File: src/rtl/layer_sequencer.sv
// layer_sequencer: runs one dense layer on a single time-shared MAC.
// For each of N_OUT neurons it does three things:
//   - streams N_IN activation/weight pairs from synchronous-read RAMs and
//     accumulates their products;
//   - adds the neuron's bias;
//   - applies optional ReLU plus saturation, then writes one activation.
//
// Ports:
//   clock, reset       single clock, synchronous active-high reset
//   start, relu_en     pass request (accepted in IDLE); ReLU enable latched with start
//   busy, done         busy during ACC/DRAIN/WRITE; done is a one-cycle pulse
//   in_addr/in_data    activation RAM (data valid one cycle after address)
//   w_addr/w_data      weight RAM, layout j*N_IN + k
//   b_addr/b_data      bias RAM, one entry per neuron
//   out_we/out_addr/out_data  output buffer write port
module layer_sequencer #(
  parameter int N_IN   = 196,
  parameter int N_OUT  = 10,
  parameter int latime = 8,
  parameter int IN_AW  = $clog2(N_IN),
  parameter int W_AW   = $clog2(N_IN * N_OUT),
  parameter int OUT_AW = $clog2(N_OUT)
) (
  input  logic                       clock,
  input  logic                       reset,
  input  logic                       start,
  input  logic                       relu_en,
  output logic                       busy,
  output logic                       done,
  output logic [IN_AW-1:0]           in_addr,
  input  logic signed [2*latime-1:0] in_data,
  output logic [W_AW-1:0]            w_addr,
  input  logic signed [latime-1:0]   w_data,
  output logic [OUT_AW-1:0]          b_addr,
  input  logic signed [latime-1:0]   b_data,
  output logic                       out_we,
  output logic [OUT_AW-1:0]          out_addr,
  output logic signed [2*latime-1:0] out_data
);

  localparam int AW = 2 * latime;  // activation width
  localparam int PW = 3 * latime;  // product width
  localparam int CW = 4 * latime;  // accumulator width

  localparam logic signed [CW-1:0] SAT_MAX = {{(CW-AW+1){1'b0}}, {(AW-1){1'b1}}};
  localparam logic signed [CW-1:0] SAT_MIN = {{(CW-AW+1){1'b1}}, {(AW-1){1'b0}}};

  localparam logic [IN_AW-1:0]  K_LAST = IN_AW'(N_IN - 1);
  localparam logic [OUT_AW-1:0] J_LAST = OUT_AW'(N_OUT - 1);

  typedef enum logic [2:0] {IDLE, ACC, DRAIN, WRITE, DONE} state_t;

  state_t                 state_reg, state_next;
  logic [IN_AW-1:0]       k_reg, k_next;
  logic [OUT_AW-1:0]      j_reg, j_next;
  logic [W_AW-1:0]        w_ptr_reg, w_ptr_next;
  logic signed [CW-1:0]   acc_reg, acc_next;
  logic signed [latime-1:0] bias_reg, bias_next;
  logic                   relu_reg, relu_next;

  // Address/data outputs hold the last value issued once the FSM leaves
  // the state that drives them.
  logic [IN_AW-1:0]       in_addr_hold_reg, in_addr_hold_next;
  logic [W_AW-1:0]        w_addr_hold_reg, w_addr_hold_next;
  logic [OUT_AW-1:0]      b_addr_hold_reg, b_addr_hold_next;
  logic [OUT_AW-1:0]      out_addr_hold_reg, out_addr_hold_next;
  logic signed [AW-1:0]   out_data_hold_reg, out_data_hold_next;

  logic signed [PW-1:0]   prod;
  logic signed [CW-1:0]   prod_ext;
  logic signed [CW-1:0]   sum;
  logic signed [AW-1:0]   result;

  always_comb begin
    // Full-precision signed product, sign-extended into the accumulator.
    prod     = $signed({{latime{in_data[AW-1]}}, in_data}) *
               $signed({{(2*latime){w_data[latime-1]}}, w_data});
    prod_ext = {{latime{prod[PW-1]}}, prod};
    sum      = acc_reg + {{(3*latime){bias_reg[latime-1]}}, bias_reg};

    if (relu_reg && sum[CW-1]) begin
      result = '0;
    end else if (sum > SAT_MAX) begin
      result = SAT_MAX[AW-1:0];
    end else if (sum < SAT_MIN) begin
      result = SAT_MIN[AW-1:0];
    end else begin
      result = sum[AW-1:0];
    end

    state_next         = state_reg;
    k_next             = k_reg;
    j_next             = j_reg;
    w_ptr_next         = w_ptr_reg;
    acc_next           = acc_reg;
    bias_next          = bias_reg;
    relu_next          = relu_reg;
    in_addr_hold_next  = in_addr_hold_reg;
    w_addr_hold_next   = w_addr_hold_reg;
    b_addr_hold_next   = b_addr_hold_reg;
    out_addr_hold_next = out_addr_hold_reg;
    out_data_hold_next = out_data_hold_reg;

    busy     = 1'b0;
    done     = 1'b0;
    out_we   = 1'b0;
    in_addr  = in_addr_hold_reg;
    w_addr   = w_addr_hold_reg;
    b_addr   = b_addr_hold_reg;
    out_addr = out_addr_hold_reg;
    out_data = out_data_hold_reg;

    case (state_reg)
      IDLE: begin
        if (start) begin
          state_next = ACC;
          k_next     = '0;
          j_next     = '0;
          w_ptr_next = '0;
          relu_next  = relu_en;
        end
      end

      ACC: begin
        busy              = 1'b1;
        in_addr           = k_reg;
        w_addr            = w_ptr_reg;
        in_addr_hold_next = k_reg;
        w_addr_hold_next  = w_ptr_reg;
        // Weights of consecutive neurons are contiguous, so a free-running
        // pointer tracks j*N_IN + k without a multiplier.
        w_ptr_next        = w_ptr_reg + W_AW'(1);
        if (k_reg == '0) begin
          // Data on the read ports belongs to the previous neuron: drop it.
          b_addr           = j_reg;
          b_addr_hold_next = j_reg;
          acc_next         = '0;
        end else begin
          acc_next = acc_reg + prod_ext;
        end
        if (k_reg == IN_AW'(1)) begin
          bias_next = b_data;
        end
        if (k_reg == K_LAST) begin
          state_next = DRAIN;
        end else begin
          k_next = k_reg + IN_AW'(1);
        end
      end

      DRAIN: begin
        busy       = 1'b1;
        acc_next   = acc_reg + prod_ext;
        state_next = WRITE;
      end

      WRITE: begin
        busy               = 1'b1;
        out_we             = 1'b1;
        out_addr           = j_reg;
        out_data           = result;
        out_addr_hold_next = j_reg;
        out_data_hold_next = result;
        if (j_reg == J_LAST) begin
          state_next = DONE;
        end else begin
          j_next     = j_reg + OUT_AW'(1);
          k_next     = '0;
          state_next = ACC;
        end
      end

      DONE: begin
        done       = 1'b1;
        state_next = IDLE;
      end

      default: state_next = IDLE;
    endcase
  end

  always_ff @(posedge clock) begin
    if (reset) begin
      state_reg         <= IDLE;
      k_reg             <= '0;
      j_reg             <= '0;
      w_ptr_reg         <= '0;
      acc_reg           <= '0;
      bias_reg          <= '0;
      relu_reg          <= 1'b0;
      in_addr_hold_reg  <= '0;
      w_addr_hold_reg   <= '0;
      b_addr_hold_reg   <= '0;
      out_addr_hold_reg <= '0;
      out_data_hold_reg <= '0;
    end else begin
      state_reg         <= state_next;
      k_reg             <= k_next;
      j_reg             <= j_next;
      w_ptr_reg         <= w_ptr_next;
      acc_reg           <= acc_next;
      bias_reg          <= bias_next;
      relu_reg          <= relu_next;
      in_addr_hold_reg  <= in_addr_hold_next;
      w_addr_hold_reg   <= w_addr_hold_next;
      b_addr_hold_reg   <= b_addr_hold_next;
      out_addr_hold_reg <= out_addr_hold_next;
      out_data_hold_reg <= out_data_hold_next;
    end
  end

endmodule

File: config.mk
export PLATFORM = asap7
export DESIGN_NAME = layer_sequencer
export DESIGN_NICKNAME = d
export VERILOG_FILES = /design/src/rtl/layer_sequencer.sv
export SDC_FILE = /design/constraint.sdc
export NUM_CORES = 1
export LEC_CHECK = 0
export BUFFER_PORTS_ARGS = -buffer_cell BUFx2_ASAP7_75t_R
export CAP_MARGIN = 10
export CORE_ASPECT_RATIO = 1.5
export CORE_UTILIZATION = 40
export CORNER = BC
export CTS_CLUSTER_DIAMETER = 8
export DETAILED_ROUTE_END_ITERATION = 12
export PLACE_DENSITY = 0.64
export SLEW_MARGIN = 20
export SYNTH_ARGS = -nofsm -noshare
export SYNTH_HDL_FRONTEND = slang
export SYNTH_SLANG_ARGS = --single-unit
File: constraint.sdc
# times in ps, capacitances in fF
create_clock -name clock -period 1048 [get_ports clock]
set_input_delay 209.6 -clock clock [delete_from_list [all_inputs] [get_ports clock]]
set_output_delay 209.6 -clock clock [all_outputs]
set_load 2 [all_outputs]
==> key figures, run 1 <==
Timing
  – Relative slew margins: 26.6%
  – RSZ-0062 raised after global routing: no
  – Hold_ws: 35.1 ps
  – Final worst slack: 207 ps
  – Final Cycle Share: 80.3%
  – Final Skew: 3.80 ps
  – Final Max Slew Viols: 0
  – Minimum clock period: 841 ps
  – Final Hold Vio Count: 0
  – Least-Margin Pin Slew: 235 ps
  – Final setup fails: 0
  – Total negative slack: 0 ps
  – Fmax: 1190 MHz

Synthesis
  – Most used DFF post-synth: DFFHQNx1
  – Mapped Area: 200 µm²
  – Net Count, Synth: 1832
  – Mapped Cells: 1669
  – Yosys warns: 1
  – Cell variety after synth: 46
  – Mean post-synth cell area: 0.120 µm²
  – Asr flop ratio synth: 0%
  – #FFs+latches synth: 110
  – Register area share after synthesis: 16.0%

Drt
  – Drt pass-1 iters: 4
  – Final WL: 3.79 mm
  – Iteration-0 DRC Markers: 376
  – WL/cell: 2.03 µm
  – DRC viols: 0
  – Post-route ant nets: 0
  – Avg Vias per Cell: 7.19
  – Via Count: 13400

Power and ir drop
  – VDD IR-drop max: 2.86 mV
  – Pwr per Cell Area: 9010 mW/mm²
  – P_leak: 146 nW
  – Total power after layout: 1.86 mW

Worst setup path
  – Slowest CP cell: FAx1
  – Setup CP Type: in2reg
  – Worst setup path end: acc_reg[30]
  – Delay-heaviest family, CP: adder cells
  – CP Cell Sequence: BUFx2 -> NAND2x1 -> FAx1 -> FAx1 -> INVx1 -> FAx1 -> INVx1 -> FAx1 -> FAx1 -> FAx1 -> INVx1 -> AND2x2 -> AOI221x1 -> OA211x2 -> OA33x2 -> OA31x2 -> OR3x1 -> OA22x2 -> OA21x2 -> AOI211x1 -> OR5x1 -> NAND3x1
  – Most used cell, CP: FAx1
  – R2r setup slk: 408 ps
  – Critical path arrival: 876 ps
  – Worst r2r dst: acc_reg[30]
  – Worst Path Buf+Inv: 4
  – Reg2reg path depth: 25
  – CP Data Required Time: 1082 ps
  – Worst-path maximum fanout: 22
  – Setup crit start: w_data[2]
  – Crit path depth: 22
  – CP max stage delay: 89 ps
  – Crit end category: register
  – Crit start category: input pin
  – R2R Path Start: acc_reg[4]

Clocking
  – Worst-Skew Late Latency: 45 ps
  – Reg clk slew, reported paths: 16 ps
  – Resize count post-CTS: 0
  – Post-CTS setup buffer count: 0
  – Num CTS Buffers: 9
  – H-tree depth: 3
  – Cts-stage hold buffer count: 0
  – Max Root-Sink Buffers: 2
  – CTS tree: done
  – Clk sinks: 110
  – Root buffer cell: BUFx8

Place
  – Input/output buffers: 81
  – Post-DP HPWL: 3.08 mm
  – Dpl cell area: 204 µm²
  – Setup Slack @ Placement: 165 ps
  – DP Cell Count: 1847
  – Global placer's final weighted congestion: 0.569

Cells and area
  – P&R area growth vs syn: 3.43%
  – Net count of the finished layout: 1819
  – Max reg flops: 32
  – Final std cell area, no fill: 207 µm²
  – Fin cells: 1863
  – Share of post-route cells with drive strength above 1: 37.5%
  – Fill cells: 2509
  – Final Util: 41.7%
  – Ant diodes: 0

Die
  – Row cnt: 101
  – Ports: 82
  – Core box area: 496 µm²
  – Die W: 20.3 µm
  – Chip height: 29.4 µm
  – Initial core utilization: 40.3%
  – DIE AREA: 595 µm²

GRT
  – First-pass GRT wire length: 6.21 mm
  – Vias in the first global route: 13100
  – Total track usage: 7.80%
  – Largest net degree at the start of global routing: 67
  – Overflow after GRT: 0

Outcome
  – Status: completed

Flow run
  – Max Cap Viol: 0

Min path
  – Worst hold path type: reg2reg
cell usage after synthesis, types with 8 or more instances:
master / n / share of area (%)
AND3x1: 30 / 1.3
XOR2x2: 42 / 3.4
AND2x2: 145 / 6.3
AO21x1: 50 / 2.2
DFFHQNx1: 110 / 16
NAND2x1: 158 / 6.9
OAI21x1: 23 / 1.3
AOI21x1: 45 / 2.6
AOI211x1: 10 / 0.87
AO32x1: 12 / 0.70
INVx1: 200 / 4.4
OR4x1: 25 / 1.3
FAx1: 127 / 13
AO22x1: 8 / 0.52
OAI22x1: 35 / 2.6
BUFx2: 97 / 3.5
OA211x2: 27 / 1.6
AND4x1: 31 / 1.6
XNOR2x2: 127 / 10
NOR2x1: 76 / 3.3
OR3x1: 56 / 2.4
OR5x1: 17 / 0.99
OA21x2: 87 / 4.4
MAJx2: 20 / 1.3
OR2x2: 44 / 1.9
worst min path at each step:
stage,from,end,depth (start not counted)
after floorplan,w_ptr_reg[10],w_ptr_reg[10],1
final,w_ptr_reg[10],w_ptr_reg[10],1
after CTS,w_ptr_reg[10],w_ptr_reg[10],1
after detailed placement,w_ptr_reg[10],w_ptr_reg[10],1
after global placement,w_ptr_reg[10],w_ptr_reg[10],1
after global routing,w_ptr_reg[10],w_ptr_reg[10],1
cells in the final DEF, fill, tap and decap left out, types with 8 or more instances in the layout:
cell        n
OR5x1      17
NOR2x1     76
NAND2x1   158
OR2x2      44
AO22x1      8
OAI22x1    35
BUFx2      81
OA21x2     87
AO32x1     12
FAx1      127
INVx1     200
XNOR2x2   127
AOI211x1   10
XOR2x2     42
OR4x1      25
OAI21x1    23
BUFx8       9
AND3x1     30
OR3x1      56
OA211x2    27
AOI21x1    45
AND4x1     31
DFFHQNx1  109
MAJx2      20
AO21x1     50
AND2x2    145
cells by family (layout without fill, tap and decap cells):
| family | after synthesis | in the layout | share of synthesized area, % |
|---|---|---|---|
| compound gates | 336 | 336 | 20.3 |
| fa+ha+maj | 147 | 147 | 14.3 |
| xor+xnor | 172 | 172 | 13.8 |
| buf+inv | 312 | 304 | 8.71 |
| simple gates | 592 | 592 | 26.8 |
| flops | 110 | 110 | 16.0 |
cell type report:
| cell class | count | area, µm² | area share [%] |
|---|---|---|---|
| flip-flops and latches | 110 | 32.1 | 15.5 |
| clock buffers | 11 | 2.13 | 1.03 |
| clock inverters | 5 | 0.991 | 0.479 |
| multi-input cells | 1247 | 150 | 72.8 |
| repair buffers | 87 | 6.43 | 3.11 |
| well taps | 202 | 5.89 | 2.85 |
| inverters | 201 | 8.81 | 4.26 |
power by group:
part	internal (mW)	switching, mW	total, mW	leakage (nW)
sequential	0.185	0.0312	0.216	18.1
combinational	0.788	0.738	1.53	125
clock	0.0584	0.0619	0.120	2.37
total	1.03	0.832	1.86	146
layer usage:
metal	GRT usage [%]	part of all wire [%]	vias to the layer above	wire, µm
M4	1.29	5.9	35	222
M2	17.1	38	7702	1440
M3	17.6	55	468	2070
M5	1.35	1.5	0	58
M1	-	-	5197	-
M7	0	0	-	0
M6	0	0	0	0
Power figures use the tool's default switching activity.
==> inputs of run 2 (changes only) <==
- clock period: 1048 -> 810 ps (I/O delays scaled with it)
==> run 2 against run 1 <==
Count of clock-buffer cells in the layout unchanged. Worst hold slack improved by 0.31 ps. Register-to-register slack worse by 240 ps. Critical path depth increased by 1. Wire length up 2.7%. Core utilization increased by 0.10 points. Clock skew grew 0.30 ps. Cell count is 0.64% higher. First-iteration DRC count is 11% higher. Via count is 0.37% higher. Critical path type unchanged. Critical endpoint unchanged. Largest power group unchanged. Highest routed layer unchanged.
==> key figures, run 2 (synthesized netlist as in run 1, its figures left out) <==
Die
  – Chip height: 29.4 µm (unchanged)
  – Core box area: 496 µm² (unchanged)
  – Die W: 20.3 µm (unchanged)
  – DIE AREA: 595 µm² (unchanged)
  – Initial core utilization: 40.3% (unchanged)
  – Row cnt: 101 (unchanged)
  – Ports: 82 (unchanged)

GRT
  – Vias in the first global route: 13000 (-0.34%)
  – Overflow after GRT: 0 (unchanged)
  – First-pass GRT wire length: 6.36 mm (+2.3%)
  – Largest net degree at the start of global routing: 67 (unchanged)
  – Total track usage: 8.04% (+0.23 points)

Timing
  – Least-Margin Pin Slew: 237 ps (+2.54 ps)
  – Final setup fails: 0 (unchanged)
  – Total negative slack: 0 ps (unchanged)
  – Hold_ws: 35.4 ps (+0.305 ps)
  – RSZ-0062 raised after global routing: no
  – Relative slew margins: 25.8% (-0.79 points)
  – Final Cycle Share: 94.7%
  – Final Skew: 4.11 ps (+0.305 ps)
  – Minimum clock period: 767 ps
  – Final Hold Vio Count: 0 (unchanged)
  – Final worst slack: 43.2 ps (-163 ps)
  – Fmax: 1300 MHz
  – Final Max Slew Viols: 0 (unchanged)

Drt
  – DRC viols: 0 (unchanged)
  – Iteration-0 DRC Markers: 416 (+11%)
  – Avg Vias per Cell: 7.17 (-0.28%)
  – Final WL: 3.89 mm (+2.7%)
  – Drt pass-1 iters: 4 (unchanged)
  – WL/cell: 2.07 µm (+2.1%)
  – Via Count: 13500 (+0.37%)
  – Post-route ant nets: 0 (unchanged)

Clocking
  – CTS tree: done
  – Post-CTS setup buffer count: 0 (unchanged)
  – Worst-Skew Late Latency: 45 ps (about the same)
  – Resize count post-CTS: 0 (unchanged)
  – Num CTS Buffers: 9 (unchanged)
  – Root buffer cell: BUFx8
  – Max Root-Sink Buffers: 2 (unchanged)
  – Cts-stage hold buffer count: 0 (unchanged)
  – H-tree depth: 3 (unchanged)
  – Clk sinks: 110 (unchanged)
  – Reg clk slew, reported paths: 15 ps (about the same)

Place
  – Input/output buffers: 81 (unchanged)
  – Setup Slack @ Placement: -6.16 ps (-171 ps)
  – DP Cell Count: 1859 (+0.65%)
  – Dpl cell area: 205 µm² (+0.54%)
  – Post-DP HPWL: 3.22 mm (+4.5%)
  – Global placer's final weighted congestion: 0.567 (-0.33%)

Power and ir drop
  – Comb pwr share: 82.3% (+0.4 points)
  – Internal: 1.33 mW (+29%)
  – Switching Fraction: 44.8% (+0.14 points)
  – VDD IR-drop max: 4.12 mV (+44%)
  – Clk pwr share: 6.1% (-0.4 points)
  – P_leak: 146 nW (+0.48%)
  – Sw power: 1.08 mW (+30%)
  – Pwr per Cell Area: 11600 mW/mm² (+29%)
  – Total power after layout: 2.41 mW (+29%)
  – Sequential share of power: 11.6% (about the same)

Outcome
  – Status: completed

Cells and area
  – Final Util: 41.8% (+0.10 points)
  – Fin cells: 1875 (+0.64%)
  – Max reg flops: 32 (unchanged)
  – Share of post-route cells with drive strength above 1: 38.0% (+0.45 points)
  – Final std cell area, no fill: 207 µm² (+0.25%)
  – Ant diodes: 0 (unchanged)
  – P&R area growth vs syn: 3.68%
  – Most frequent cells in the layout: 200 x INVx1, 158 x NAND2x1, 145 x AND2x2
  – Net count of the finished layout: 1831 (+0.66%)
  – Most common cell after layout, fill and taps aside: INVx1

Worst setup path
  – Critical path arrival: 801 ps (-75 ps)
  – Setup CP Type: in2reg
  – Crit start category: input pin
  – CP Data Required Time: 844 ps (-238 ps)
  – Crit end category: register
  – Worst-path maximum fanout: 11 (-50%)

Min path
  – Worst hold path type: reg2reg

Flow run
  – Max Cap Viol: 0 (unchanged)
-- run 2: changes by cell type in the layout (fill, tap and decap cells not counted), sizes merged --
cell,delta
BUF,+12
INV,+2
CKINVDC,-2
-- run 2: area by class of cell --
cell class                 instances  area (µm²)
inverter                         201        8.81
clock inverter                     5       0.598
clock buffer                      11        1.92
timing repair buffer              99        7.54
sequential                       110        32.1
multi-input combinational       1247         150
fill                            2434         289
tap                              202        5.89
-- run 2: critical path, cell delays in order --
cell and delay (ps):
BUFx2 20, BUFx6f 23, NAND2x1 16, FAx1 45, FAx1 37, INVx1 14
FAx1 29, INVx1 14, FAx1 53, FAx1 89, FAx1 45, INVx1 14
AND2x2 19, AOI221x1 23, OA211x2 28, OA33x2 20, OA31x2 24, OR3x1 16
OA22x2 17, OA21x2 18, AOI211x1 18, OR5x1 38, NAND3x1 10
-- run 2: power by group through the flow --
stage | logic [mW] | registers [mW] | clock network [mW]
after floorplan | 1.89 | 0.260 | 0
after global placement | 1.97 | 0.287 | 0
after detailed placement | 1.99 | 0.287 | 0
after CTS | 1.99 | 0.280 | 0.149
after global routing | 2.07 | 0.282 | 0.155
final | 1.98 | 0.280 | 0.147
-- run 2: layer usage --
metal  GRT usage [%]  routed length [µm]
M6                 0                   0
M7                 0                   0
M3              18.4                2170
M2              17.6                1460
M5              1.31                  55
M4              1.18                 210
-- run 2: final timing paths --
check / startpoint / to / slack [ps] / cells past startpoint
setup / recovery: w_data[0] / acc_reg[30] / 43 / 23
hold reg to reg: w_ptr_reg[10] / w_ptr_reg[10] / 35 / 1
hold / removal: w_ptr_reg[10] / w_ptr_reg[10] / 35 / 1
setup reg to reg: acc_reg[5] / acc_reg[30] / 163 / 24
==> inputs of run 3 (changes only) <==
- CORE_UTILIZATION: 40 -> 25
- PLACE_DENSITY: 0.64 -> 0.48
- SKIP_CTS_REPAIR_TIMING: not set -> 1
==> run 3 against run 2 <==
Non-clock buffer count rose by 8. Worst setup slack better by 0.33 ps. Register-to-register slack better by 2 ps. Cell count up 3.2%. Largest power group unchanged.
==> key figures, run 3 (synthesized netlist as in run 1, its figures left out) <==
Place
  – DP Cell Count: 1919 (+3.2%)
  – Global placer's final weighted congestion: 0.545 (-3.8%)
  – Input/output buffers: 81 (unchanged)
  – Post-DP HPWL: 3.70 mm (+15%)
  – Setup Slack @ Placement: -6.10 ps (+0.0590 ps)

Cells and area
  – Max reg flops: 32 (unchanged)
  – Most frequent cells in the layout: 200 x INVx1, 158 x NAND2x1, 145 x AND2x2
  – Ant diodes: 0 (unchanged)
  – Fin cells: 1935 (+3.2%)
  – P&R area growth vs syn: 5.22%
  – Most common cell after layout, fill and taps aside: INVx1
  – Fill cells: 3578 (+47%)
  – Net count of the finished layout: 1839 (+0.44%)
  – Share of post-route cells with drive strength above 1: 38.3% (+0.30 points)

Timing
  – Minimum clock period: 766 ps (-0.326 ps)
  – RSZ-0062 raised after global routing: no
  – Fmax: 1300 MHz (about the same)
  – Final Cycle Share: 94.6% (about the same)
  – Least-Margin Pin Slew: 242 ps (+4.26 ps)
  – Relative slew margins: 24.5% (-1.3 points)
  – Final Hold Vio Count: 0 (unchanged)
  – Final setup fails: 0 (unchanged)
  – Final worst slack: 43.6 ps (+0.326 ps)
  – Final Skew: 5.08 ps (+0.968 ps)
  – Final Max Slew Viols: 0 (unchanged)

Min path
  – Worst hold path type: reg2reg
  – Worst hold path startpoint: w_ptr_reg[10]

Clocking
  – Max Root-Sink Buffers: 2 (unchanged)
  – Reg clk slew, reported paths: 17 ps (about the same)
  – H-tree depth: 3 (unchanged)
  – Clk sinks: 110 (unchanged)
  – Root buffer cell: BUFx8
  – CTS tree: done
  – Worst-Skew Late Latency: 46 ps (about the same)
  – Num CTS Buffers: 9 (unchanged)

Worst setup path
  – Most used cell, CP: FAx1
  – CP Data Required Time: 845 ps (about the same)
  – Slowest CP cell: FAx1
  – Crit start category: input pin
  – CP max stage delay: 90 ps (about the same)
  – Worst-path maximum fanout: 7 (-4)
  – CP Cell Sequence: BUFx2 -> BUFx3 -> NAND2x1 -> FAx1 -> FAx1 -> INVx1 -> FAx1 -> INVx1 -> FAx1 -> FAx1 -> FAx1 -> INVx1 -> AND2x2 -> AOI221x1 -> OA211x2 -> OA33x2 -> OA31x2 -> OR3x1 -> OA22x2 -> OA21x2 -> AOI211x1 -> OR5x1 -> NAND3x1
  – R2R Path Start: acc_reg[4]
  – Setup CP Type: in2reg
  – Crit end category: register
  – Critical path arrival: 802 ps (about the same)
  – Setup crit start: w_data[0]

Die
  – Row cnt: 127 (+26%)
  – Core box area: 791 µm² (+59%)
  – DIE AREA: 919 µm² (+54%)
  – Die W: 25.1 µm (+24%)
  – Initial core utilization: 25.3% (-15 points)
  – Chip height: 36.6 µm (+25%)
  – Ports: 82 (unchanged)

Power and ir drop
  – P_leak: 147 nW (+0.46%)
  – VDD IR-drop max: 3.47 mV (-16%)
  – Pwr per Cell Area: 11600 mW/mm² (-0.50%)

Drt
  – Final WL: 4.40 mm (+13%)
  – Drt pass-1 iters: 4 (unchanged)
  – Via Count: 13400 (-0.49%)
  – Avg Vias per Cell: 6.92 (-3.6%)
  – Post-route ant nets: 0 (unchanged)
  – DRC viols: 0 (unchanged)
  – WL/cell: 2.28 µm (+9.7%)
  – Iteration-0 DRC Markers: 263 (-37%)

Outcome
  – Status: completed

GRT
  – Largest net degree at the start of global routing: 58 (-13%)
  – Overflow after GRT: 0 (unchanged)
  – Vias in the first global route: 13000 (+0.092%)
  – Total track usage: 5.81% (-2.2 points)
  – First-pass GRT wire length: 6.97 mm (+9.6%)

Flow run
  – Max Cap Viol: 0 (unchanged)
-- run 3: cell count changes in the layout (fill, tap and decap cells not counted), sizes merged --
| cell | change |
|---|---|
| BUF | +7 |
| CKINVDC | +4 |
| INV | -3 |
-- run 3: through the flow --
stage | power, mW | cell area, µm² | setup TNS (ps) | utilization, % | hold WS [ps]
3_3_place_gp | 2.30 | 207 | -2.02 | 26.2 | 34.7
6_report | 2.43 | 210 | 0 | 26.6 | 35.1
4_1_cts | 2.45 | 210 | 0 | 26.6 | 35.5
5_1_grt | 2.54 | 210 | 0 | 26.6 | 36.5
2_1_floorplan | 2.15 | 200 | 0 | - | 34.0
3_5_place_dp | 2.31 | 207 | -11.4 | 26.2 | 35.3
-- run 3: final timing paths --
path	end	depth (start not counted)	slack [ps]
setup / recovery	acc_reg[30]	23	44
hold / removal	w_ptr_reg[10]	1	35
setup reg to reg	acc_reg[30]	25	165
hold reg to reg	w_ptr_reg[10]	1	35
-- run 3: layout make-up --
type	instances	area, µm²	share of cell area [%]
well taps	254	7.41	3.52
repair buffers	107	8.30	3.94
multi-input cells	1247	150	71.5
clock inverters	6	1.52	0.721
inverters	201	8.81	4.19
clock buffers	10	1.81	0.859
flip-flops and latches	110	32.1	15.3
-- run 3: power breakdown --
part / total [mW] / switching, mW / internal [mW] / leakage [nW]
clock network: 0.151 / 0.0842 / 0.0663 / 2.19
registers: 0.280 / 0.0416 / 0.239 / 18.1
logic: 2.00 / 0.976 / 1.03 / 127
total: 2.43 / 1.10 / 1.33 / 147
-- run 3: layer usage --
| layer | global-route usage (%) | wire length (µm) |
|---|---|---|
| M2 | 12.5 | 1690 |
| M3 | 13.4 | 2450 |
| M4 | 0.961 | 197 |
| M5 | 0.976 | 68 |
| M6 | 0 | 0 |
| M7 | 0 | 0 |
-- run 3: critical path: cells and delay by family --
family	cells	cell delay, ps
buf+inv	5	85
simple gates	5	97
fa+ha+maj	6	299
compound gates	7	150
